==> src/rtl/fetch_sequencer_if.sv <==
// Instruction-fetch bus bundle: imem port, decode handshake, redirect and PC.
// Trap signals exist only when FETCH_MISALIGN_TRAP_EN is defined.
`timescale 1ns/1ps

interface fetch_sequencer_if;
  logic        imem_req;
  logic [31:0] imem_addr;
  logic        imem_ready;
  logic        imem_rvalid;
  logic [31:0] imem_rdata;
  logic        inst_valid;
  logic [31:0] inst;
  logic [31:0] inst_pc;
  logic        inst_ready;
  logic        redirect;
  logic [31:0] redirect_target;
  logic [31:0] pc;
`ifdef FETCH_MISALIGN_TRAP_EN
  logic        misalign_trap;
  logic [31:0] trap_addr;
`endif

`ifdef FETCH_MISALIGN_TRAP_EN
  modport master (
    output imem_req, imem_addr, inst_valid, inst, inst_pc, pc,
           misalign_trap, trap_addr,
    input  imem_ready, imem_rvalid, imem_rdata, inst_ready,
           redirect, redirect_target
  );

  modport slave (
    input  imem_req, imem_addr, inst_valid, inst, inst_pc, pc,
           misalign_trap, trap_addr,
    output imem_ready, imem_rvalid, imem_rdata, inst_ready,
           redirect, redirect_target
  );
`else
  modport master (
    output imem_req, imem_addr, inst_valid, inst, inst_pc, pc,
    input  imem_ready, imem_rvalid, imem_rdata, inst_ready,
           redirect, redirect_target
  );

  modport slave (
    input  imem_req, imem_addr, inst_valid, inst, inst_pc, pc,
    output imem_ready, imem_rvalid, imem_rdata, inst_ready,
           redirect, redirect_target
  );
`endif
endinterface

==> src/rtl/fetch_sequencer.sv <==
// RV32I fetch controller: owns the PC, issues one imem fetch at a time and
// hands words to decode; optional FETCH_MISALIGN_TRAP_EN traps misaligned redirects.
`timescale 1ns/1ps

module fetch_sequencer #(
  parameter logic [31:0] RESET_VECTOR = 32'h0000_0000
`ifdef FETCH_MISALIGN_TRAP_EN
  , parameter logic [31:0] TRAP_VECTOR = 32'h0000_0100
`endif
) (
  input  logic              clk,
  input  logic              reset,
  fetch_sequencer_if.master bus
);

  typedef enum logic [2:0] {
    S_IDLE,
    S_REQ,
    S_WAIT,
    S_HOLD,
    S_DRAIN
  } state_e;

  state_e      state_q, state_d;
  logic [31:0] pc_q, pc_d;
  logic [31:0] fetch_addr_q, fetch_addr_d;
  logic [31:0] inst_q, inst_d;
  logic [31:0] inst_pc_q, inst_pc_d;
  logic        inst_valid_q, inst_valid_d;
  logic        imem_req_q, imem_req_d;
  logic [31:0] redirect_pc;

`ifdef FETCH_MISALIGN_TRAP_EN
  logic        misalign;
  logic        trap_q, trap_d;
  logic [31:0] trap_addr_q, trap_addr_d;

  assign misalign    = |bus.redirect_target[1:0];
  assign redirect_pc = misalign ? TRAP_VECTOR : bus.redirect_target;
`else
  // Without the trap, misaligned targets are silently word-aligned.
  assign redirect_pc = bus.redirect_target & 32'hFFFF_FFFC;
`endif

  always_comb begin
    // NOTE: every next-state value gets a default first so no path infers a latch.
    state_d      = state_q;
    pc_d         = pc_q;
    fetch_addr_d = fetch_addr_q;
    inst_d       = inst_q;
    inst_pc_d    = inst_pc_q;
    inst_valid_d = inst_valid_q;
`ifdef FETCH_MISALIGN_TRAP_EN
    trap_d       = 1'b0;
    trap_addr_d  = trap_addr_q;
`endif

    if (bus.redirect) begin
      pc_d         = redirect_pc;
      inst_valid_d = 1'b0;
`ifdef FETCH_MISALIGN_TRAP_EN
      if (misalign) begin
        trap_d      = 1'b1;
        trap_addr_d = bus.redirect_target;
      end
`endif
      // A request already accepted (or still in flight) becomes stale.
      unique case (state_q)
        S_REQ:           state_d = bus.imem_ready  ? S_DRAIN : S_REQ;
        S_WAIT, S_DRAIN: state_d = bus.imem_rvalid ? S_REQ   : S_DRAIN;
        default:         state_d = S_REQ;
      endcase
    end else begin
      unique case (state_q)
        S_IDLE: state_d = S_REQ;
        S_REQ: begin
          if (bus.imem_ready) begin
            fetch_addr_d = pc_q;
            pc_d         = pc_q + 32'd4;
            state_d      = S_WAIT;
          end
        end
        S_WAIT: begin
          if (bus.imem_rvalid) begin
            inst_d       = bus.imem_rdata;
            inst_pc_d    = fetch_addr_q;
            inst_valid_d = 1'b1;
            state_d      = S_HOLD;
          end
        end
        S_HOLD: begin
          if (inst_valid_q && bus.inst_ready) begin
            inst_valid_d = 1'b0;
            state_d      = S_REQ;
          end
        end
        S_DRAIN: begin
          if (bus.imem_rvalid) state_d = S_REQ;
        end
        default: state_d = S_IDLE;
      endcase
    end

    imem_req_d = (state_d == S_REQ);
  end

  always_ff @(posedge clk or posedge reset) begin
    if (reset) begin
      state_q      <= S_IDLE;
      pc_q         <= RESET_VECTOR;
      fetch_addr_q <= RESET_VECTOR;
      inst_q       <= '0;
      inst_pc_q    <= '0;
      inst_valid_q <= 1'b0;
      imem_req_q   <= 1'b0;
`ifdef FETCH_MISALIGN_TRAP_EN
      trap_q       <= 1'b0;
      trap_addr_q  <= '0;
`endif
    end else begin
      // NOTE: sequential state uses non-blocking assignments so all registers update together.
      state_q      <= state_d;
      pc_q         <= pc_d;
      fetch_addr_q <= fetch_addr_d;
      inst_q       <= inst_d;
      inst_pc_q    <= inst_pc_d;
      inst_valid_q <= inst_valid_d;
      imem_req_q   <= imem_req_d;
`ifdef FETCH_MISALIGN_TRAP_EN
      trap_q       <= trap_d;
      trap_addr_q  <= trap_addr_d;
`endif
    end
  end

  assign bus.imem_req   = imem_req_q;
  assign bus.imem_addr  = pc_q;
  assign bus.inst_valid = inst_valid_q;
  assign bus.inst       = inst_q;
  assign bus.inst_pc    = inst_pc_q;
  assign bus.pc         = pc_q;
`ifdef FETCH_MISALIGN_TRAP_EN
  assign bus.misalign_trap = trap_q;
  assign bus.trap_addr     = trap_addr_q;
`endif

endmodule

==> src/flat_wrapper.sv <==
// flat-port wrapper written by rule: the top's interface ports become plain ports
module fetch_sequencer_flat 
#(
  parameter logic [31:0] RESET_VECTOR = 32'h0000_0000

)
  (clk, reset, bus_imem_req, bus_imem_addr, bus_inst_valid, bus_inst, bus_inst_pc, bus_pc, bus_imem_ready, bus_imem_rvalid, bus_imem_rdata, bus_inst_ready, bus_redirect, bus_redirect_target);
  fetch_sequencer_if bus_i ();
  input  logic clk;
  input  logic reset;
  output wire logic [$bits(bus_i.imem_req)-1:0] bus_imem_req;
  output wire logic [$bits(bus_i.imem_addr)-1:0] bus_imem_addr;
  output wire logic [$bits(bus_i.inst_valid)-1:0] bus_inst_valid;
  output wire logic [$bits(bus_i.inst)-1:0] bus_inst;
  output wire logic [$bits(bus_i.inst_pc)-1:0] bus_inst_pc;
  output wire logic [$bits(bus_i.pc)-1:0] bus_pc;
  input wire logic [$bits(bus_i.imem_ready)-1:0] bus_imem_ready;
  input wire logic [$bits(bus_i.imem_rvalid)-1:0] bus_imem_rvalid;
  input wire logic [$bits(bus_i.imem_rdata)-1:0] bus_imem_rdata;
  input wire logic [$bits(bus_i.inst_ready)-1:0] bus_inst_ready;
  input wire logic [$bits(bus_i.redirect)-1:0] bus_redirect;
  input wire logic [$bits(bus_i.redirect_target)-1:0] bus_redirect_target;
  assign bus_imem_req = bus_i.imem_req;
  assign bus_imem_addr = bus_i.imem_addr;
  assign bus_inst_valid = bus_i.inst_valid;
  assign bus_inst = bus_i.inst;
  assign bus_inst_pc = bus_i.inst_pc;
  assign bus_pc = bus_i.pc;
  assign bus_i.imem_ready = bus_imem_ready;
  assign bus_i.imem_rvalid = bus_imem_rvalid;
  assign bus_i.imem_rdata = bus_imem_rdata;
  assign bus_i.inst_ready = bus_inst_ready;
  assign bus_i.redirect = bus_redirect;
  assign bus_i.redirect_target = bus_redirect_target;
  fetch_sequencer #(.RESET_VECTOR(RESET_VECTOR)) u_core (.clk(clk), .reset(reset), .bus(bus_i));
endmodule
==> config.mk <==
export PLATFORM = ihp-sg13g2
export DESIGN_NAME = fetch_sequencer_flat
export DESIGN_NICKNAME = d
export VERILOG_FILES = /design/src/rtl/fetch_sequencer_if.sv /design/src/rtl/fetch_sequencer.sv /design/src/flat_wrapper.sv
export SDC_FILE = /design/constraint.sdc
export NUM_CORES = 1
export LEC_CHECK = 0
export BUFFER_PORTS_ARGS = -buffer_cell sg13g2_buf_2
export CORE_AREA = 24 24 185 188
export CTS_CLUSTER_SIZE = 5
export DETAILED_ROUTE_END_ITERATION = 10
export DIE_AREA = 0 0 209 212
export PLACE_DENSITY = 0.72
export SETUP_SLACK_MARGIN = 0.1
export SLEW_MARGIN = 20
export SYNTH_ARGS = -nofsm -noshare
export SYNTH_HDL_FRONTEND = slang
export SYNTH_SLANG_ARGS = --single-unit
==> constraint.sdc <==
create_clock -name clk -period 3.41 [get_ports clk]
set_input_delay 0.1705 -clock clk [delete_from_list [all_inputs] [get_ports clk]]
set_output_delay 0.1705 -clock clk [all_outputs]
set_load 0.005 [all_outputs]
==> flow_summary.json, run 1 <==
{
  "status": "complete, but fails checks",
  "violations": "max-fanout violations",
  "crit_fanout": 8,
  "cp-end-kind": "flop",
  "viasPerCell": 5.87,
  "wl_per_cell_um": 34.4,
  "yosysTopAreaCell": "dfrbpq_1",
  "cts_root_buffer": "buf_8",
  "rows": 42,
  "fin_util_pct": 55.9,
  "cts_hold_buffers": 62,
  "multi_input_area_um2": 3360,
  "synth_area_um2": 10200,
  "drv_cap": 0,
  "critPathRequiredTime_ns": 3.66,
  "slew_headroom_pct": 80.7,
  "drv_fanout": 1,
  "p_total_mw": 5.71,
  "cts_resized": 0,
  "place_area_um2": 11700,
  "ys_seq_area_share_pct": 61.2,
  "p_leak_nw": 840,
  "clock_sinks": 127,
  "port_buffers": 191,
  "final_area_um2": 14300,
  "start_util_pct": 39.9,
  "tightest_slew_ns": 0.484,
  "drtAntennaViolNets": 0,
  "fillers": 1286,
  "regArea_um2": 6220,
  "num_vias": 4411,
  "synth.area.top_cells": "dfrbpq_1, mux2_1, xor2_1",
  "drtIter0Drc": 193,
  "finalHoldViolCount": 0,
  "drc_errors": 0,
  "fp.dieH_um": 212,
  "postCtsSetupBuffers": 0,
  "cts_tree": "built",
  "clk_latency_ns": 0.37,
  "syn_to_final_growth_pct": 40.2,
  "stdcell_count": 751,
  "overflow": 0,
  "final_net_count": 822,
  "ioPinCount": 200,
  "rrSetupSlack_ns": 1.43,
  "cts_buffers": 49,
  "max-vdd-ir-drop_mv": 5.05,
  "gp_congestion": 0.601,
  "hold_path_class": "in -> reg",
  "drt_wl_total_um": 25900,
  "antenna_found_initial": 0,
  "clockBufferDepth": 3,
  "synth_warnings": 1,
  "track_usage_pct": 7.74,
  "fmax_ghz": 0.506,
  "setup_viol": 0,
  "rsz0062_at_grt": "no",
  "final_common_cell": "buf_2",
  "synth_area_per_cell_um2": 22.2,
  "grt_pass1_vias": 4773,
  "cts.reportedPaths.clkPinSlew_ns": 0.02,
  "crit_type": "reg -> reg",
  "layout_common_cells": "buf_2, dfrbpq_1, mux2_1",
  "core_area_um2": 25500,
  "drive_gt1_share_pct": 32.4,
  "grt_max_degree": 17,
  "dpl.hpwl_um": 18700,
  "fin_setup_tns_ns": 0,
  "synth_top_area_share_pct": 61.2,
  "startpoint_type": "flop",
  "die_w_um": 209,
  "grt_pass1_wl_um": 38100,
  "diodes": 0,
  "final.min_clock_period_ns": 1.98,
  "ys_ff_latch": 127,
  "slew_violations": 0,
  "placed_cells_incl_taps": 639,
  "synth_cell_type_count": 26,
  "n_tap_cell": 0,
  "htreeDepth": 5,
  "power_density_nw_per_um2": 400,
  "cp_data_arrival_time_ns": 2.22,
  "synth_cells": 458,
  "die_area_um2": 44300,
  "clock_skew_ns": 0.00770,
  "dr.pass1.iters": 4,
  "fin_crit_sh_pct": 58.0
}
-- kinds of logic after synthesis --
group	count (synthesis)	synth area share, %
other cells	1	0.0713
flops	127	61.2
mux	93	16.6
buf+inv	70	5.76
simple gates	101	8.92
compound gates	36	3.23
xor+xnor	30	4.28
-- Yosys cell counts --
master and instances:
tielo 1, xor2_1 23, mux2_1 93, o21ai_1 30, nor4_1 3, a21oi_1 5
dfrbpq_1 127, a22oi_1 1, or2_1 3, nand2b_1 2, xnor2_1 7, nand2_2 1
nor2b_1 3, nand4_1 18, nand3_1 10, nand2_1 41, buf_1 45, nand3b_1 1
nor4_2 2, nor3_1 6, inv_1 7, and2_1 5, buf_2 14, nor2_1 5
buf_8 4, and4_1 1
-- per-layer routing --
layer / global-route usage (%) / wire length, um
Metal5: 0 / 0
Metal4: 0.177 / 311
Metal3: 12.8 / 12000
Metal2: 18.6 / 13600
-- area by class of cell --
| type | count | area share (%) |
|---|---|---|
| Clock buffer | 49 | 10.5 |
| Tie cell | 6 | 0.305 |
| Multi-Input combinational cell | 260 | 23.5 |
| Inverter | 7 | 0.267 |
| Sequential cell | 127 | 43.6 |
| Timing Repair Buffer | 301 | 21.7 |
| Clock inverter | 1 | 0.0382 |
-- sequential cells by signal (all words and copies together), names as in the netlist --
| name | count |
|---|---|
| u_core.bus.imem_addr | 30 |
| u_core.bus.imem_req | 1 |
| u_core.bus.inst | 32 |
| u_core.bus.inst_pc | 30 |
| u_core.bus.inst_valid | 1 |
| u_core.fetch_addr_q | 30 |
| u_core.state_q | 3 |
-- critical path: stages, from the launching register on --
cell	delay, ns
dfrbpq_1	0.23
nor2b_1	0.19
nand2_1	0.11
nor3_1	0.39
buf_1	0.28
buf_1	0.19
buf_1	0.24
mux2_1	0.22
-- path summary, 6_finish.rpt --
kind	end	depth (start not counted)	startpoint
max	u_core.bus.inst[2]	7	u_core.state_q[1]
min	u_core.bus.imem_addr[20]	2	bus_redirect
max reg2reg	u_core.bus.inst[2]	7	u_core.state_q[1]
min reg2reg	u_core.bus.inst_pc[20]	1	u_core.fetch_addr_q[20]
max in group asynchronous	u_core.fetch_addr_q[25]	6	reset
min in group asynchronous	u_core.bus.inst[4]	2	reset
-- per-stage QoR --
stage	setup WS [ns]	hold WS, ns
final	1.43	0.0295
after global routing	1.26	0.0311
after CTS	1.46	0.0242
after detailed placement	1.47	0.308
after global placement	1.58	0.307
after floorplan	0.859	0.270
-- power breakdown --
part | internal, mW | total [mW] | switching [mW]
registers | 2.71 | 2.92 | 0.213
logic | 0.517 | 0.832 | 0.315
clock network | 1.39 | 1.95 | 0.564
No activity file was read; power rests on OpenSTA's default activity.
==> run 2, diff against run 1 <==
--- a/config.mk
+++ b/config.mk
@@ -5,6 +5,7 @@
 export SDC_FILE = /design/constraint.sdc
 export NUM_CORES = 1
 export LEC_CHECK = 0
+export ABC_AREA = 1
 export BUFFER_PORTS_ARGS = -buffer_cell sg13g2_buf_2
 export CORE_AREA = 24 24 185 188
 export CTS_CLUSTER_SIZE = 5
==> constraint.sdc (replaced) <==
create_clock -name clk -period 1.9 [get_ports clk]
set_input_delay 0.095 -clock clk [delete_from_list [all_inputs] [get_ports clk]]
set_output_delay 0.095 -clock clk [all_outputs]
set_load 0.005 [all_outputs]
==> flow_summary.json, run 2 <==
{
  "hold_end": "u_core.bus.inst_valid",
  "layout_common_cells": "buf_2, buf_1, dfrbpq_1",
  "grt_pass1_wl_um": 41900,
  "reg2regPathDepth": 26,
  "whs_path_depth": 4,
  "drc_errors": 0,
  "violations": "max-fanout violations, negative setup slack",
  "wl_metal3_um": 12100,
  "clock_sinks": 127,
  "dpl.hpwl_um": 19400,
  "ys_seq_area_share_pct": 61.3,
  "cp_data_arrival_time_ns": 2.56,
  "status": "complete, but fails checks",
  "fp.dieH_um": 212,
  "setup_viol": 17,
  "fin_setup_tns_ns": -4.66,
  "startpoint_type": "flop",
  "p_sw_mw": 2.44,
  "comb_power_share_pct": 19.2,
  "crit_fanout": 3,
  "ys_ff_latch": 127,
  "synth_compound_area_share_pct": 9.44,
  "tightest_slew_ns": 0.368,
  "dr.pass1.iters": 4,
  "drv_fanout": 1,
  "rsz0062_at_grt": "yes",
  "critPathTopFamily": "buffers and inverters",
  "fillers": 1239,
  "viasPerCell": 5.52,
  "antenna_found_initial": 0,
  "die_area_um2": 44300,
  "worst_slack_ns": -0.425,
  "yosysTopAreaCell": "dfrbpq_1",
  "start_util_pct": 39.8,
  "cp_num_buf_inv": 22,
  "routed-wl-metal4_um": 1170,
  "regArea_um2": 6230,
  "synth_area_per_cell_um2": 18.3,
  "rrSetupSlack_ns": -0.42,
  "crit_slowest_cell": "dfrbpq_2",
  "gp_congestion": 0.575,
  "seqPwrFrac_pct": 49.4,
  "synth_common_cells": "dfrbpq_1, nand2_1, buf_1",
  "overflow": 0,
  "synth.area.top_cells": "dfrbpq_1, mux2_1, nand2_1",
  "grt_max_degree": 17,
  "rows": 42,
  "final.min_clock_period_ns": 2.32,
  "cts_buffers": 49,
  "clk_latency_ns": 0.38,
  "timing.rr.end": "u_core.bus.imem_addr[7]",
  "clock_skew_ns": 0.0213,
  "synth_cells": 554,
  "crit_type": "reg -> reg",
  "fmax_ghz": 0.430,
  "pre_cts_slack_ns": -0.122,
  "p_int_mw": 8.66,
  "critPathRequiredTime_ns": 2.14,
  "ys.flop_type": "dfrbpq_1",
  "max_stage_delay_ns": 0.19,
  "slew_headroom_pct": 85.3,
  "fin_crit_sh_pct": 122,
  "cp-end-kind": "flop",
  "drt_wl_total_um": 28200,
  "max-vdd-ir-drop_mv": 13.5,
  "final_common_cell": "buf_2",
  "swShare_pct": 22.0,
  "num_vias": 5448,
  "drv_cap": 0,
  "power_density_nw_per_um2": 716,
  "synth_area_um2": 10200,
  "synthMuxAreaShare_pct": 7.50,
  "multi_input_area_um2": 3240,
  "syn_to_final_growth_pct": 52.8,
  "p_total_mw": 11.1,
  "wl_per_cell_um": 28.5,
  "track_usage_pct": 8.31,
  "grt_pass1_vias": 5605,
  "cts.reportedPaths.clkPinSlew_ns": 0.03,
  "cts_tree": "built",
  "synth-simple-area-share_pct": 12.8,
  "diodes": 0,
  "crit_path_frequent_cell": "buf_1",
  "n_tap_cell": 0,
  "power.share.clock_pct": 31.4,
  "synth_warnings": 1,
  "drive_gt1_share_pct": 29.7,
  "htreeDepth": 5,
  "drtIter0Drc": 306,
  "p_leak_nw": 769,
  "finalHoldViolCount": 0,
  "clockBufferDepth": 3,
  "ioPinCount": 200,
  "hold_path_class": "in -> reg",
  "synth_cell_type_count": 21,
  "cts_root_buffer": "buf_8",
  "drtAntennaViolNets": 0,
  "worstHoldStart": "bus_inst_ready",
  "slew_violations": 0,
  "wl_metal2_um": 14800,
  "core_area_um2": 25500,
  "synth_xor_xnor_area_share_pct": 1.57,
  "yosysMostFrequentCell": "dfrbpq_1",
  "largest_register_ff_count": 32,
  "final_net_count": 1058,
  "hold-worst-slack_ns": 0.0666,
  "synth_top_area_share_pct": 61.3,
  "port_buffers": 191,
  "die_w_um": 209,
  "r2r-start": "u_core.bus.imem_addr[2]",
  "synth_comb_area_leader": "simple AND/OR/NAND/NOR gates"
}
[run 2: what timing repair did]
action                                 CTS  global route
hold buffers                            66             0
setup buffers                           83            15
endpoints found under the hold margin   67             0
pin swaps                                5            14
setup endpoints to repair                7            20
resized for setup                       12            18
[run 2: worst max-delay path by stage]
stage | from | end | slack [ns] | depth (start not counted)
after floorplan | u_core.bus.imem_addr[3] | u_core.bus.imem_addr[30] | -0.22 | 14
after global placement | u_core.bus.imem_addr[3] | u_core.bus.imem_addr[27] | -0.05 | 15
after detailed placement | u_core.bus.imem_addr[2] | u_core.bus.imem_addr[31] | -0.12 | 14
after CTS | u_core.bus.imem_addr[5] | u_core.bus.imem_addr[31] | -0.08 | 14
after global routing | u_core.bus.imem_addr[2] | u_core.bus.imem_addr[31] | -0.53 | 13
final | u_core.bus.imem_addr[2] | u_core.bus.imem_addr[7] | -0.42 | 26
[run 2: stage by stage]
| step | std cells | util (%) | area [um^2] |
|---|---|---|---|
| 3_5_place_dp | 773 | 47.6 | 12100 |
| 2_1_floorplan | 559 | - | 10200 |
| 3_3_place_gp | 773 | 47.6 | 12100 |
| 6_report | 987 | 60.8 | 15500 |
| 4_1_cts | 972 | 60.2 | 15400 |
| 5_1_grt | 987 | 60.8 | 15500 |
[run 2: layer usage]
| metal | up-vias | share of wire [%] | global-route usage (%) |
|---|---|---|---|
| Metal1 | 2797 | - | - |
| Metal2 | 2482 | 53 | 21.0 |
| Metal3 | 167 | 43 | 12.9 |
| Metal4 | 2 | 4.1 | 0.276 |
| Metal5 | - | 0.15 | 0 |
[run 2: power by group through the flow]
stage	sequential (mW)	clock, mW	combinational (mW)
4_1_cts	5.48	3.52	2.13
3_3_place_gp	5.46	0	1.99
5_1_grt	5.58	3.67	2.38
6_report	5.48	3.49	2.13
2_1_floorplan	5.41	0	0.979
3_5_place_dp	5.48	0	2.02
[run 2: layout make-up]
class | count | area share, %
flip-flops and latches | 127 | 40.2
repair buffers | 440 | 27.0
multi-input cells | 311 | 20.9
clock buffers | 49 | 9.69
inverters | 53 | 1.92
tie cells | 6 | 0.281
clock inverters | 1 | 0.0351
[run 2: worst min-delay path, delay by kind of cell]
family / cells / cell delay [ns]
AOI/OAI and AO/OA: 3 / 0.26
buffers and inverters: 1 / 0.05
[run 2: kinds of logic after synthesis]
kind of cell,count (synthesis)
muxes,42
AOI/OAI and AO/OA,100
xor gates and xnor gates,11
other,1
buffers and inverters,115
and+or+nand+nor,158
DFF,127
==> run 3, diff against run 2 <==
--- a/config.mk
+++ b/config.mk
@@ -7,11 +7,13 @@
 export LEC_CHECK = 0
 export ABC_AREA = 1
 export BUFFER_PORTS_ARGS = -buffer_cell sg13g2_buf_2
+export CELL_PAD_IN_SITES_DETAIL_PLACEMENT = 1
+export CELL_PAD_IN_SITES_GLOBAL_PLACEMENT = 1
 export CORE_AREA = 24 24 185 188
 export CTS_CLUSTER_SIZE = 5
 export DETAILED_ROUTE_END_ITERATION = 10
 export DIE_AREA = 0 0 209 212
-export PLACE_DENSITY = 0.72
+export PLACE_DENSITY = 0.87
 export SETUP_SLACK_MARGIN = 0.1
 export SLEW_MARGIN = 20
 export SYNTH_ARGS = -nofsm -noshare
==> flow_summary.json, run 3 (synthesis gave the netlist of run 2 again) <==
{
  "wl_per_cell_um": 37.4,
  "p_sw_mw": 2.80,
  "rsz0062_at_grt": "yes",
  "clock_sinks": 127,
  "max-vdd-ir-drop_mv": 16.1,
  "crit_type": "reg -> reg",
  "cp_num_buf_inv": 26,
  "violations": "max-fanout violations, negative setup slack",
  "hold_path_class": "in -> reg",
  "drt_wl_total_um": 37200,
  "dr.pass1.iters": 4,
  "grt_max_degree": 17,
  "cts.reportedPaths.clkPinSlew_ns": 0.03,
  "track_usage_pct": 10.1,
  "fp.dieH_um": 212,
  "diodes": 0,
  "p_int_mw": 8.73,
  "ioPinCount": 200,
  "cp_data_arrival_time_ns": 2.83,
  "grt_pass1_wl_um": 50300,
  "n_tap_cell": 0,
  "final_net_count": 1064,
  "p_total_mw": 11.5,
  "drc_errors": 0,
  "cts_root_buffer": "buf_8",
  "crit_path_frequent_cell": "buf_1",
  "clock_skew_ns": 0.0104,
  "placed_cells_incl_taps": 780,
  "max_stage_delay_ns": 0.18,
  "htreeDepth": 5,
  "seqPwrFrac_pct": 47.8,
  "swShare_pct": 24.3,
  "overflow": 0,
  "viasPerCell": 6.19,
  "core_area_um2": 25500,
  "cts_tree": "built",
  "num_vias": 6150,
  "antenna_found_initial": 0,
  "slew_headroom_pct": 83.2,
  "rows": 42,
  "largest_register_ff_count": 32,
  "startpoint_type": "flop",
  "drtAntennaViolNets": 0,
  "syn_to_final_growth_pct": 56.1,
  "critPathTopFamily": "buffers and inverters",
  "grt_pass1_vias": 6188,
  "worst_slack_ns": -0.687,
  "dpl.hpwl_um": 21500,
  "drive_gt1_share_pct": 32.1,
  "pre_cts_slack_ns": -0.273,
  "power.share.clock_pct": 31.1,
  "critPathRequiredTime_ns": 2.14,
  "comb_power_share_pct": 21.1,
  "tightest_slew_ns": 0.421,
  "port_buffers": 191,
  "drtIter0Drc": 436,
  "slew_violations": 0,
  "drv_fanout": 1,
  "p_leak_nw": 639,
  "final_common_cell": "buf_2",
  "start_util_pct": 39.8,
  "status": "complete, but fails checks",
  "stdcell_count": 993,
  "cts_buffers": 49,
  "fin_crit_sh_pct": 136,
  "gp_congestion": 0.582,
  "layout_common_cells": "buf_2, buf_1, dfrbpq_1",
  "clk_latency_ns": 0.37,
  "power_density_nw_per_um2": 727,
  "final.min_clock_period_ns": 2.59,
  "fmax_ghz": 0.387,
  "crit_slowest_cell": "dfrbpq_1",
  "crit_fanout": 2,
  "finalHoldViolCount": 0,
  "setup_viol": 19,
  "drv_cap": 0,
  "die_w_um": 209,
  "die_area_um2": 44300,
  "clockBufferDepth": 3,
  "cp-end-kind": "flop"
}
-- run 3: cell count changes in the layout (fill, tap and decap cells not counted), moves of 3 or more --
cell,before,now
buf_1,154,141
buf_2,220,223
buf_8,33,48
dfrbpq_1,122,125
dfrbpq_2,5,2
nand2_1,83,74
nand2_2,5,14
-- run 3: stage by stage --
stage	utilization (%)	TNS, ns	hold WS [ns]	instance area (um^2)
floorplan	-	-0.964	0.226	10200
global placement	47.8	-0.428	0.249	12200
detailed placement	47.8	-1.58	0.273	12200
CTS	60.3	-3.08	0.00395	15400
global route	62.1	-12.09	0.0794	15900
finish	62.1	-9.42	0.0741	15900
-- run 3: final cells by class --
type | count | area (um^2)
Fill cell | 1625 | 9670
Inverter | 53 | 305
Timing Repair Buffer | 446 | 4490
Sequential cell | 127 | 6230
Tie cell | 6 | 43.5
Clock buffer | 49 | 1500
Multi-Input combinational cell | 311 | 3280
Clock inverter | 1 | 5.44
-- run 3: worst paths after layout --
path | start | end | slack (ns) | cells past startpoint
setup / recovery | u_core.bus.imem_addr[2] | u_core.bus.imem_addr[5] | -0.69 | 30
setup reg to reg | u_core.bus.imem_addr[2] | u_core.bus.imem_addr[5] | -0.69 | 30
min in group asynchronous | reset | u_core.bus.inst_pc[12] | 0.39 | 3
hold / removal | bus_inst_ready | u_core.bus.inst_valid | 0.07 | 4
hold reg to reg | u_core.bus.inst_pc[9] | u_core.bus.inst_pc[9] | 0.29 | 2
max in group asynchronous | reset | u_core.bus.inst[16] | 0.84 | 6
-- run 3: what timing repair did --
action                                  in CTS  in global routing
endpoints found under the setup margin      10                 19
resized for setup                           17                 59
pin swaps                                   19                 18
hold buffers                                65                  1
endpoints found under the hold margin       65                  3
setup buffers                               79                 18
-- run 3: layer usage --
metal / up-vias / global-route usage [%] / share of wire, % / routed length (um)
Metal1: 2810 / - / - / -
Metal2: 3031 / 28.0 / 55 / 20500
Metal3: 307 / 13.2 / 37 / 13600
Metal4: 2 / 1.16 / 8.1 / 3030
Metal5: - / 0 / 0.011 / 4
-- run 3: power groups by stage --
stage,Sequential (mW),Combinational [mW],Clock [mW]
final,5.51,2.44,3.59
after global routing,5.59,2.66,3.74
after CTS,5.48,2.26,3.54
after detailed placement,5.49,2.10,0
after global placement,5.43,2.02,0
after floorplan,5.41,0.979,0
-- run 3: worst register-to-register path, delay by kind of cell (launching register included) --
family	cells	stage delay (ns)
DFF	1	0.18
and+or+nand+nor	4	0.36
buffers and inverters	26	1.91
